==> config.mk <==
export PLATFORM = ihp-sg13g2
export DESIGN_NAME = hdb3_encoding_flat
export DESIGN_NICKNAME = d
export VERILOG_FILES = /design/src/rtl/hdb3_encoding_if.sv /design/src/rtl/hdb3_encoding.sv /design/src/flat_wrapper.sv
export SDC_FILE = /design/constraint.sdc
export NUM_CORES = 1
export LEC_CHECK = 0
export ABC_AREA = 1
export BUFFER_PORTS_ARGS = -buffer_cell sg13g2_buf_2
export CORE_MARGIN = 24
export CORE_UTILIZATION = 40
export DETAILED_ROUTE_END_ITERATION = 6
export PLACE_DENSITY = 0.65
export REMOVE_ABC_BUFFERS = 1
export SYNTH_ARGS = -nofsm -noshare
export SYNTH_HDL_FRONTEND = slang
export SYNTH_SLANG_ARGS = --single-unit
==> constraint.sdc <==
create_clock -name clk -period 0.8 [get_ports clk]
set_input_delay 0.2 -clock clk [delete_from_list [all_inputs] [get_ports clk]]
set_output_delay 0.2 -clock clk [all_outputs]
set_load 0.01 [all_outputs]
==> src/rtl/hdb3_encoding_if.sv <==
// HDB3 encoder stream interface: serial source bits in, 3-bit symbol codes out.
interface hdb3_encoding_if;
    logic       data_in;
    logic       data_valid;
    logic       flush;
    logic [2:0] encoding_data;
    logic       encoding_instruction;

    // Source side drives bits and drain requests, sees symbols.
    modport master (
        output data_in, data_valid, flush,
        input  encoding_data, encoding_instruction
    );

    // Encoder side.
    modport slave (
        input  data_in, data_valid, flush,
        output encoding_data, encoding_instruction
    );
endinterface

==> src/rtl/hdb3_encoding.sv <==
// HDB3 line encoder. A four-stage look-ahead pipeline spots runs of four
// zeros and rewrites them as 000V or B00V depending on pulse parity since the
// last violation. Symbol code: bit2 = polarity (1 = negative), bits[1:0] =
// 00 zero, 01 mark, 10 violation, 11 balancing pulse.
module hdb3_encoding #(
    parameter bit INIT_NEG = 1'b1
) (
    input  logic                clk,
    input  logic                rst,
    hdb3_encoding_if.slave      bus
);

    localparam logic [1:0] TAG_NONE = 2'b00;
    localparam logic [1:0] TAG_V    = 2'b01;
    localparam logic [1:0] TAG_B    = 2'b10;

    // Stage 0 is the newest bit, stage 3 the oldest (next to be emitted).
    logic [3:0]      dat_q, dat_d;
    logic [3:0]      vld_q, vld_d;
    logic [3:0][1:0] tag_q, tag_d;
    logic            last_pol_q, last_pol_d;   // polarity of last pulse, 1 = negative
    logic            parity_q, parity_d;       // 1 = odd pulse count since last V
    logic [2:0]      enc_data_q, enc_data_d;
    logic            enc_instr_q, enc_instr_d;

    logic advance;
    logic zero_run;

    assign advance = bus.data_valid | bus.flush;

    // Three buffered untagged zeros plus an incoming zero make a run of four.
    assign zero_run = bus.data_valid && !bus.data_in
                   && (&vld_q[2:0]) && !(|dat_q[2:0])
                   && (tag_q[2] == TAG_NONE) && (tag_q[1] == TAG_NONE)
                   && (tag_q[0] == TAG_NONE);

    // Next-state: emission from stage 3, shift, and zero-run substitution.
    always_comb begin
        // NOTE: every variable gets a default first so no path leaves it unassigned (no latches).
        dat_d       = dat_q;
        vld_d       = vld_q;
        tag_d       = tag_q;
        last_pol_d  = last_pol_q;
        parity_d    = parity_q;
        enc_data_d  = 3'b000;
        enc_instr_d = 1'b0;

        if (advance) begin
            if (vld_q[3]) begin
                enc_instr_d = 1'b1;
                case (tag_q[3])
                    TAG_V: begin
                        enc_data_d = {last_pol_q, 2'b10};
                        parity_d   = 1'b0;
                    end
                    TAG_B: begin
                        enc_data_d = {~last_pol_q, 2'b11};
                        last_pol_d = ~last_pol_q;
                        parity_d   = ~parity_q;
                    end
                    default: begin
                        if (dat_q[3]) begin
                            enc_data_d = {~last_pol_q, 2'b01};
                            last_pol_d = ~last_pol_q;
                            parity_d   = ~parity_q;
                        end
                    end
                endcase
            end

            // Flush bubbles enter with valid low and a clean zero data bit.
            dat_d = {dat_q[2:0], bus.data_in & bus.data_valid};
            vld_d = {vld_q[2:0], bus.data_valid};
            tag_d = {tag_q[2:0], TAG_NONE};

            // Parity here already reflects this cycle's emission.
            if (zero_run) begin
                tag_d[0] = TAG_V;
                if (!parity_d) begin
                    tag_d[3] = TAG_B;
                end
            end
        end
    end

    // State and registered outputs, synchronous active-low reset.
    always_ff @(posedge clk) begin
        // NOTE: sequential state uses non-blocking assignments only.
        if (!rst) begin
            dat_q       <= '0;
            vld_q       <= '0;
            tag_q       <= '0;
            last_pol_q  <= INIT_NEG;
            parity_q    <= 1'b0;
            enc_data_q  <= 3'b000;
            enc_instr_q <= 1'b0;
        end else begin
            dat_q       <= dat_d;
            vld_q       <= vld_d;
            tag_q       <= tag_d;
            last_pol_q  <= last_pol_d;
            parity_q    <= parity_d;
            enc_data_q  <= enc_data_d;
            enc_instr_q <= enc_instr_d;
        end
    end

    assign bus.encoding_data        = enc_data_q;
    assign bus.encoding_instruction = enc_instr_q;

endmodule
==> src/flat_wrapper.sv <==
// flat-port wrapper written by rule: the top's interface ports become plain ports
module hdb3_encoding_flat 
#(
    parameter bit INIT_NEG = 1'b1
)
  (clk, rst, bus_data_in, bus_data_valid, bus_flush, bus_encoding_data, bus_encoding_instruction);
  hdb3_encoding_if bus_i ();
  input  logic clk;
  input  logic rst;
  input wire logic [$bits(bus_i.data_in)-1:0] bus_data_in;
  input wire logic [$bits(bus_i.data_valid)-1:0] bus_data_valid;
  input wire logic [$bits(bus_i.flush)-1:0] bus_flush;
  output wire logic [$bits(bus_i.encoding_data)-1:0] bus_encoding_data;
  output wire logic [$bits(bus_i.encoding_instruction)-1:0] bus_encoding_instruction;
  assign bus_i.data_in = bus_data_in;
  assign bus_i.data_valid = bus_data_valid;
  assign bus_i.flush = bus_flush;
  assign bus_encoding_data = bus_i.encoding_data;
  assign bus_encoding_instruction = bus_i.encoding_instruction;
  hdb3_encoding #(.INIT_NEG(INIT_NEG)) u_core (.clk(clk), .rst(rst), .bus(bus_i));
endmodule
# ---- Word-level counts from Yosys, hierarchy flattened
# Index checks and enable logic that the tools add are counted.
dict set report totals {
  inputBits 5
  register_bits 22
  wordCells 46
  output_inout_bits 4
}
dict set report classes {
  n_reduce_logical 17
  n_mux 12
  eq_ne 2
  bitwise 5
}
# op n
set op_table {}
lappend op_table {{$logic_and A1 B1 Y1} 6}
lappend op_table {{$logic_not A2 Y1} 3}
lappend op_table {{$mux W1} 6}
lappend op_table {{$pmux W3 S2} 1}
lappend op_table {{$reduce_and A3 Y1} 2}
lappend op_table {{$mux W2} 2}
lappend op_table {{$pmux W1 S2} 2}
lappend op_table {{$reduce_and A4 Y1} 1}
lappend op_table {{$mux W3} 1}
lappend op_table {{$not A1 Y1} 3}
lappend op_table {{$reduce_or A3 Y1} 1}
lappend op_table {{$eq A2 B1 Y1 const B} 1}
lappend op_table {{$eq A2 B2 Y1 const B} 1}
lappend op_table {{$logic_not A1 Y1} 2}
lappend op_table {{$reduce_and A2 Y1} 1}
lappend op_table {{$reduce_bool A2 Y1} 1}
lappend op_table {{$and A1 B1 Y1} 1}
lappend op_table {{$or A1 B1 Y1} 1}

# ---- Longest topological paths before layout
# Gate-level depths: netlist (run 1).
dict set report depth {
  ltp_word 8
  ltp_mapped 6
  ltp_nobuf 6
}

# ---- Worst setup path before layout (run 1)
# Ideal clock, no wire load.
dict set report synth_path {
  kind {register to register}
  from {register u_core.tag_q[7] in the netlist's numbering}
  to {register u_core.parity_q}
  arrival_ns 0.578
  period_less_slack_ns 0.702
  n_path_buf 0
  t_required_ns 0.676
  stages_incl_launch_ff 5
  setup_ns 0.124
  slack_ns 0.098
  cell_sequence {dfrbpq_1 -> nand2b_1 -> nand4_1 -> and2_1 -> a21oi_1}
}
dict set report synth_between {
  elab_chain_cells 4
  elab_cells_between_ends 5
  classes_between {eq/ne: 2; mux: 3}
}
# item line
set synth_lines {}
lappend synth_lines {{start: declaration} hdb3_encoding.sv:20} ;# logic [3:0][1:0] tag_q, tag_d;
lappend synth_lines {{start signal: assignment} hdb3_encoding.sv:100} ;# tag_q <= tag_d;
lappend synth_lines {{$eq A2 B2 Y1 or $eq A2 B1 Y1 (tied branches)} hdb3_encoding.sv:51} ;# case (tag_q[3])
lappend synth_lines {{$pmux W1 S2 (*)} hdb3_encoding.sv:51}
lappend synth_lines {{$mux W1 (*)} hdb3_encoding.sv:49} ;# if (vld_q[3]) begin
lappend synth_lines {{$mux W1 (*)} hdb3_encoding.sv:48} ;# if (advance) begin
lappend synth_lines {{end signal: assignment} hdb3_encoding.sv:102} ;# parity_q <= parity_d;
lappend synth_lines {{end: declaration} hdb3_encoding.sv:22} ;# logic parity_q, parity_d;
# Every way passes the cells marked *; elsewhere a longest branch is shown, timed or not. The select of a mux whose other input is x is not followed.
# A chain may end at the register's enable or synchronous reset.

# ---- Final worst setup path (run 1)
dict set report layout_path {
  from {register u_core.tag_q[6] in the netlist's numbering}
  to {register u_core.last_pol_q}
}
dict set report layout_between {
  elab_chain_cells 3
  elab_cells_between_ends 6
  classes_between {eq/ne: 2; mux: 1; bitwise: 1; reduce/logical: 2}
}
# item line
set layout_lines {}
lappend layout_lines {{$eq A2 B2 Y1 or $eq A2 B1 Y1 (tied branches)} hdb3_encoding.sv:51}
lappend layout_lines {{$reduce_bool A2 Y1 (no line) or $not A1 Y1 (tied branches)} --}
lappend layout_lines {{$reduce_and A4 Y1 (no line)} --}
lappend layout_lines {{end signal: assignment} hdb3_encoding.sv:101} ;# last_pol_q <= last_pol_d;
lappend layout_lines {{end: declaration} hdb3_encoding.sv:21} ;# logic last_pol_q, last_pol_d;
# Parallel ways exist; a longest one is shown, timed or not.

==> metrics.txt, run 1 <==
# TYPE chip_impl_metric gauge
chip_impl_info{name="status",value="completed"} 1
chip_impl_info{name="critical_path.top_delay_family",value="simple AND/OR/NAND/NOR gates"} 1
chip_impl_info{name="hold_class",value="in2reg"} 1
chip_impl_metric{name="routed_wire_length",unit="µm"} 2430
chip_impl_metric{name="placed_area",unit="mm²"} 0.00185
chip_impl_metric{name="netlist_area",unit="mm²"} 0.00157
chip_impl_metric{name="design_area",unit="mm²"} 0.00196
chip_impl_metric{name="grt_overflow_total",unit=""} 0
chip_impl_info{name="worst_path_max_delay_cell",value="dfrbpq_2"} 1
chip_impl_metric{name="route.detailed.drc",unit=""} 0
chip_impl_metric{name="max_stage_delay",unit="ps"} 210
chip_impl_metric{name="period_minus_slack",unit="ps"} 775
chip_impl_metric{name="total_clock_buffers_created_by_cts",unit=""} 5
chip_impl_info{name="critPathKind",value="reg2reg"} 1
chip_impl_metric{name="die_h",unit="µm"} 111
chip_impl_metric{name="static-leakage-power",unit="nW"} 104
chip_impl_metric{name="grt_max_degree",unit=""} 8
chip_impl_metric{name="ctsLongestPathBuffers",unit=""} 2
chip_impl_metric{name="max_freq",unit="MHz"} 1290
chip_impl_metric{name="finalNetCount",unit=""} 143
chip_impl_metric{name="initial_utilization",unit=""} 0.443
chip_impl_metric{name="ys.warnings.count",unit=""} 1
chip_impl_metric{name="finalClockSkew",unit="ps"} 4.19
chip_impl_metric{name="max_slew.worst_pin.slew",unit="ps"} 149
chip_impl_metric{name="grt_pass1_wl",unit="µm"} 3960
chip_impl_metric{name="setup_violations",unit=""} 0
chip_impl_metric{name="n_fill_cell",unit=""} 213
chip_impl_metric{name="port_buffers",unit=""} 8
chip_impl_info{name="postSynth.topFlopCell",value="dfrbpq_1"} 1
chip_impl_metric{name="number_of_global_route_vias_before_repair",unit=""} 689
chip_impl_metric{name="fraction_of_final_layout_cells_sized_beyond_drive_strength_1",unit=""} 0.255
chip_impl_metric{name="number_of_maximum_capacitance_violations",unit=""} 0
chip_impl_metric{name="maxSlewHeadroom",unit=""} 0.940
chip_impl_metric{name="setup_tns",unit="ps"} 0
chip_impl_metric{name="cts_hold_repair.buffers",unit=""} 0
chip_impl_metric{name="hold_fails_final_rpt",unit=""} 0
chip_impl_info{name="crit_chain",value="inv_2, nand2_2, nand2_2, nand3_1, o21ai_1, nand3_1"} 1
chip_impl_metric{name="tap-cell-count",unit=""} 0
chip_impl_metric{name="standard_cell_row_count",unit=""} 15
chip_impl_metric{name="timing.critical_path.buf_inv",unit=""} 1
chip_impl_metric{name="initial_drt_pass_iterations",unit=""} 4
chip_impl_metric{name="fanout_violations",unit=""} 0
chip_impl_info{name="tritoncts",value="built"} 1
chip_impl_metric{name="number_of_antenna_repair_diodes",unit=""} 0
chip_impl_metric{name="cts.sinks",unit=""} 19
chip_impl_metric{name="drt_first_iter_violations",unit=""} 66
chip_impl_metric{name="cts-htree-levels",unit=""} 2
chip_impl_metric{name="drv_slew",unit=""} 0
chip_impl_metric{name="synth_seq_cells",unit=""} 19
chip_impl_metric{name="io_pins",unit=""} 9
chip_impl_metric{name="seq_area_frac_synth",unit=""} 0.594
chip_impl_metric{name="ys_types",unit=""} 22
chip_impl_info{name="grt_setup_unrepaired",value="true"} 1
chip_impl_info{name="yosysMostFrequentCell",value="dfrbpq_1"} 1
chip_impl_metric{name="avgSynthCellArea",unit="µm²"} 17.2
chip_impl_metric{name="width_of_the_chip",unit="µm"} 111
chip_impl_info{name="netlist_top_cells_count",value="dfrbpq_1 (19), a21oi_1 (14), o21ai_1 (11), inv_1 (9), nand2_1 (8)"} 1
chip_impl_metric{name="detailedPlace.worstSlack",unit="ps"} -32.4
chip_impl_metric{name="detail_route.wl_per_cell",unit="µm"} 17.7
chip_impl_metric{name="power.density",unit="mW/mm²"} 909
chip_impl_metric{name="worstSkewPairLatency",unit="ps"} 190
chip_impl_metric{name="core_area",unit="mm²"} 0.00354
chip_impl_metric{name="final.period_utilization",unit=""} 0.969
chip_impl_info{name="setup.worst_path.start_class",value="flop"} 1
chip_impl_metric{name="clock_pin_transition_on_the_worst_setup_and_hold_timing_paths",unit="ps"} 60
chip_impl_metric{name="final_antenna_violating_net_count",unit=""} 0
chip_impl_info{name="ctsRootBufferMaster",value="buf_2"} 1
chip_impl_metric{name="cp_data_arrival_time",unit="ps"} 840
chip_impl_info{name="synth_top_cell_by_area",value="dfrbpq_1"} 1
chip_impl_metric{name="areaGrowthSynthToFinish",unit="%"} 25.3
chip_impl_metric{name="post-synth-top-area-fraction",unit=""} 0.594
chip_impl_metric{name="required_time_of_the_critical_path",unit="ps"} 870
chip_impl_metric{name="irDropWorstVdd",unit="mV"} 8.81
chip_impl_metric{name="gp_congestion",unit=""} 0.478
chip_impl_metric{name="mean_number_of_vias_per_cell",unit=""} 5.03
chip_impl_metric{name="routed-via-count",unit=""} 689
chip_impl_info{name="netlist_top_cells_area",value="dfrbpq_1 (59%), a21oi_1 (8.1%), o21ai_1 (6.4%)"} 1
chip_impl_metric{name="dp_hpwl",unit="µm"} 1880
chip_impl_info{name="critPathCaptureType",value="flop"} 1
chip_impl_metric{name="count_of_mapped_cells_out_of_synthesis",unit=""} 91
chip_impl_metric{name="design.die.area",unit="mm²"} 0.0122
chip_impl_metric{name="critical_path_peak_fanout",unit=""} 3
chip_impl_metric{name="grt.total_usage",unit=""} 0.0301
chip_impl_metric{name="p_total",unit="mW"} 1.78
chip_impl_metric{name="setup_slack",unit="ps"} 24.6
chip_impl_metric{name="grt_antenna_before_repair",unit=""} 0
## power by group
group          switching (mW)  total [mW]  internal, mW
sequential             0.0152        1.33          1.32
combinational          0.0723       0.122        0.0495
clock                   0.199       0.327         0.128
## state kept, by name (all words and copies together) (netlist names)
signal and flops:
u_core.bus.encoding_data 3, u_core.bus.encoding_instruction 1, u_core.dat_q 4, u_core.last_pol_q 1
u_core.parity_q 1, u_core.tag_q 5, u_core.vld_q 4
## cell families after synthesis
group,count (synthesis),share of synthesized area
DFF,19,0.594
xor gates and xnor gates,1,0.00927
and+or+nand+nor,28,0.161
other,1,0.00464
buffers and inverters,15,0.0707
AOI/OAI and AO/OA,27,0.160
## stage by stage
step | instances | util | hold slack [ps]
after detailed placement | 127 | 0.522 | 297
after global routing | 137 | 0.554 | 186
after CTS | 133 | 0.536 | 179
after floorplan | 106 | - | 276
final | 137 | 0.554 | 200
after global placement | 127 | 0.522 | 292
## layout make-up
class	count	area, µm²	area share
Clock buffer	5	45.4	0.0231
Tie cell	19	138	0.0703
Timing Repair Buffer	25	216	0.110
Inverter	12	76.2	0.0389
Multi-Input combinational cell	56	539	0.275
Clock inverter	1	5.44	0.00278
Sequential cell	19	942	0.480
## final timing paths
kind / from / to / slack [ps] / cells past startpoint
worst min-delay path: rst / u_core.dat_q[1]$_SDFFE_PN0P_ / 200 / 3
worst max-delay path: u_core.tag_q[6]$_SDFFE_PN0P_ / u_core.last_pol_q$_SDFFE_PN1P_ / 20 / 6
worst max register to register: u_core.tag_q[6]$_SDFFE_PN0P_ / u_core.last_pol_q$_SDFFE_PN1P_ / 20 / 6
worst min register to register: u_core.vld_q[1]$_SDFFE_PN0P_ / u_core.vld_q[2]$_SDFFE_PN0P_ / 310 / 2
## layer usage
metal / global-route usage / up-vias / wire length [µm] / part of all wire
Metal4: 0 / 0 / 90 / 0.037
Metal3: 0.0496 / 12 / 1080 / 0.45
Metal1: - / 390 / - / -
Metal2: 0.0733 / 287 / 1250 / 0.52
Metal5: 0 / - / 0 / 0
## timing repair
| item | in CTS | in global routing |
|---|---|---|
| setup buffers | 0 | 4 |
| pin swaps | 1 | 8 |
| endpoints found under the hold margin | 0 | 0 |
| gates resized for setup | 0 | 13 |
| setup endpoints to repair | 1 | 7 |
## cell usage in the layout, fill, tap and decap left out, types with 2 or more instances in the layout
cell type,n
nand3_1,4
nand2_1,5
tiehi,19
nor2_2,3
buf_1,14
dfrbpq_2,6
o21ai_1,11
a21oi_1,14
buf_2,15
nand2_2,3
nor3_2,2
inv_1,9
nor2_1,5
inv_2,3
dfrbpq_1,13
nand3b_1,2
## worst min-delay path, stage by stage
cell	delay [ps]
buf_2	80
o21ai_1	50
a21oi_1	30
Note: power is estimated with default switching activity, not from simulation.
==> run 2, diff against run 1 <==
==> constraint.sdc (replaced) <==
create_clock -name clk -period 0.8 [get_ports clk]
set_input_delay 0.12 -clock clk [delete_from_list [all_inputs] [get_ports clk]]
set_output_delay 0.12 -clock clk [all_outputs]
set_load 0.01 [all_outputs]
==> metrics.txt, run 2 (synthesized netlist as in run 1, its figures left out) <==
# TYPE chip_impl_metric gauge
chip_impl_info{name="tritoncts",value="built"} 1
chip_impl_info{name="layout_common_cells",value="tiehi (19), buf_2 (16), dfrbpq_1 (15)"} 1
chip_impl_metric{name="worstSkewPairLatency",unit="ps"} 190
chip_impl_metric{name="required_time_of_the_critical_path",unit="ps"} 880
chip_impl_info{name="critPathKind",value="reg2reg"} 1
chip_impl_metric{name="period_minus_slack",unit="ps"} 784
chip_impl_metric{name="grt.total_usage",unit=""} 0.0315
chip_impl_info{name="holdCritStartpoint",value="rst"} 1
chip_impl_info{name="ctsRootBufferMaster",value="buf_2"} 1
chip_impl_metric{name="n_fill_cell",unit=""} 202
chip_impl_metric{name="initial_utilization",unit=""} 0.443
chip_impl_metric{name="mean_number_of_vias_per_cell",unit=""} 5.01
chip_impl_info{name="critPathCaptureType",value="flop"} 1
chip_impl_metric{name="finalClockSkew",unit="ps"} 7.27
chip_impl_info{name="regMostFlops",value="u_core.tag_q"} 1
chip_impl_metric{name="grt_overflow_total",unit=""} 0
chip_impl_metric{name="min_delay_path_depth",unit=""} 3
chip_impl_metric{name="number_of_global_route_vias_before_repair",unit=""} 668
chip_impl_metric{name="tap-cell-count",unit=""} 0
chip_impl_info{name="status",value="completed"} 1
chip_impl_metric{name="gp_congestion",unit=""} 0.485
chip_impl_metric{name="design.die.area",unit="mm²"} 0.0122
chip_impl_metric{name="detail_route.wl_per_cell",unit="µm"} 18.3
chip_impl_metric{name="p_total",unit="mW"} 1.77
chip_impl_metric{name="total_clock_buffers_created_by_cts",unit=""} 5
chip_impl_metric{name="finalNetCount",unit=""} 141
chip_impl_metric{name="number_of_antenna_repair_diodes",unit=""} 0
chip_impl_metric{name="route.detailed.drc",unit=""} 0
chip_impl_metric{name="timing.reg2reg.setup_slack",unit="ps"} 20
chip_impl_metric{name="power.density",unit="mW/mm²"} 921
chip_impl_metric{name="core_area",unit="mm²"} 0.00354
chip_impl_metric{name="ctsLongestPathBuffers",unit=""} 2
chip_impl_metric{name="cp_data_arrival_time",unit="ps"} 860
chip_impl_metric{name="max_freq",unit="MHz"} 1280
chip_impl_metric{name="max_slew.worst_pin.slew",unit="ps"} 162
chip_impl_metric{name="clock_pin_transition_on_the_worst_setup_and_hold_timing_paths",unit="ps"} 60
chip_impl_info{name="hold_class",value="in2reg"} 1
chip_impl_metric{name="areaGrowthSynthToFinish",unit="%"} 23.1
chip_impl_metric{name="critical_path_peak_fanout",unit=""} 3
chip_impl_metric{name="dr_wl_metal4",unit="µm"} 10
chip_impl_metric{name="routed_wire_length",unit="µm"} 2480
chip_impl_metric{name="maxSlewHeadroom",unit=""} 0.935
chip_impl_metric{name="fanout_violations",unit=""} 0
chip_impl_metric{name="irDropWorstVdd",unit="mV"} 8.76
chip_impl_metric{name="area_of_the_multi_input_gates",unit="µm²"} 539
chip_impl_info{name="worstReg2RegStart",value="u_core.tag_q[6]$_SDFFE_PN0P_"} 1
chip_impl_metric{name="grt_max_degree",unit=""} 9
chip_impl_metric{name="largest_reg_flops",unit=""} 5
chip_impl_metric{name="drt_first_iter_violations",unit=""} 57
chip_impl_info{name="layout_top_registers",value="u_core.tag_q (5), u_core.dat_q (4), u_core.vld_q (4)"} 1
chip_impl_metric{name="routed-via-count",unit=""} 677
chip_impl_metric{name="final_util",unit=""} 0.545
chip_impl_metric{name="final_antenna_violating_net_count",unit=""} 0
chip_impl_metric{name="cts-htree-levels",unit=""} 2
chip_impl_metric{name="static-leakage-power",unit="nW"} 107
chip_impl_metric{name="number_of_maximum_capacitance_violations",unit=""} 0
chip_impl_info{name="grt_setup_unrepaired",value="true"} 1
chip_impl_metric{name="seq_area",unit="µm²"} 938
chip_impl_metric{name="setup_violations",unit=""} 0
chip_impl_metric{name="final.period_utilization",unit=""} 0.980
chip_impl_metric{name="port_buffers",unit=""} 8
chip_impl_metric{name="metal3_wirelength",unit="µm"} 1070
chip_impl_metric{name="grt_pass1_wl",unit="µm"} 4050
chip_impl_info{name="rr_endpoint",value="u_core.tag_q[7]$_SDFFE_PN0P_"} 1
chip_impl_metric{name="standard_cell_row_count",unit=""} 15
chip_impl_metric{name="rr_worst_depth",unit=""} 7
chip_impl_metric{name="io_pins",unit=""} 9
chip_impl_info{name="setup.worst_path.start_class",value="flop"} 1
chip_impl_metric{name="drv_slew",unit=""} 0
chip_impl_metric{name="setup_tns",unit="ps"} 0
chip_impl_metric{name="width_of_the_chip",unit="µm"} 111
chip_impl_metric{name="die_h",unit="µm"} 111
chip_impl_metric{name="cts.sinks",unit=""} 19
chip_impl_info{name="top_layer",value="Metal4"} 1
chip_impl_metric{name="fraction_of_final_layout_cells_sized_beyond_drive_strength_1",unit=""} 0.230
chip_impl_metric{name="initial_drt_pass_iterations",unit=""} 4
chip_impl_info{name="timing.hold.worst_endpoint",value="u_core.dat_q[2]$_SDFFE_PN0P_"} 1
chip_impl_info{name="mostFrequentLayoutCell",value="tiehi"} 1
chip_impl_metric{name="hold_fails_final_rpt",unit=""} 0
chip_impl_metric{name="metal2_length",unit="µm"} 1390
chip_impl_metric{name="dp_hpwl",unit="µm"} 1890
chip_impl_metric{name="grt_antenna_before_repair",unit=""} 0
run 2: per-stage QoR:
stage | worst slack (ps) | hold WS, ps | std cells | instance area, µm²
after detailed placement | 0.758 | 296 | 124 | 1810
final | 15.8 | 106 | 135 | 1930
after floorplan | 61.8 | 207 | 106 | 1660
after global routing | -55.8 | 86.8 | 135 | 1930
after global placement | 20.7 | 293 | 124 | 1810
after CTS | 5.13 | 95.6 | 131 | 1870
run 2: power by group:
| part | total [mW] | internal, mW | switching (mW) |
|---|---|---|---|
| clock | 0.331 | 0.128 | 0.202 |
| combinational | 0.113 | 0.0420 | 0.0708 |
| sequential | 1.33 | 1.32 | 0.0160 |
run 2: how the worst max path moves through the flow:
stage	start	slack, ps	to
after floorplan	bus_data_valid	60	u_core.bus.encoding_data[2]$_SDFF_PN0_
after global placement	bus_data_valid	20	u_core.tag_q[6]$_SDFFE_PN0P_
after detailed placement	u_core.tag_q[6]$_SDFFE_PN0P_	0.8	u_core.parity_q$_SDFFE_PN0P_
after CTS	u_core.tag_q[6]$_SDFFE_PN0P_	5	u_core.parity_q$_SDFFE_PN0P_
after global routing	u_core.tag_q[6]$_SDFFE_PN0P_	-60	u_core.tag_q[7]$_SDFFE_PN0P_
final	u_core.tag_q[6]$_SDFFE_PN0P_	20	u_core.tag_q[7]$_SDFFE_PN0P_
run 2: what timing repair did:
| item | in CTS | in global routing |
|---|---|---|
| hold buffers | 0 | 0 |
| hold endpoints to repair | 0 | 0 |
| pin swaps | 1 | 6 |
| resized for setup | 2 | 7 |
| setup buffers | 1 | 4 |
| endpoints found under the setup margin | 1 | 4 |
run 2: area by class of cell:
class,count,share of cell area
timing repair buffer,23,0.0970
sequential,19,0.487
clock inverter,1,0.00282
inverter,12,0.0386
clock buffer,5,0.0235
tie,19,0.0716
multi-input combinational,56,0.280
run 2: routing by layer:
metal,vias to the layer above,track usage
Metal1,386,-
Metal2,287,0.0783
Metal3,4,0.0507
Metal4,0,0
Metal5,-,0
run 2: worst max-delay path, cell delays in order, from the launching register on:
cell      delay [ps]
dfrbpq_2         210
inv_2             40
nand2_1           60
nand2_2           60
nand4_1          120
buf_1            110
nand3_1           40
a21oi_1           50
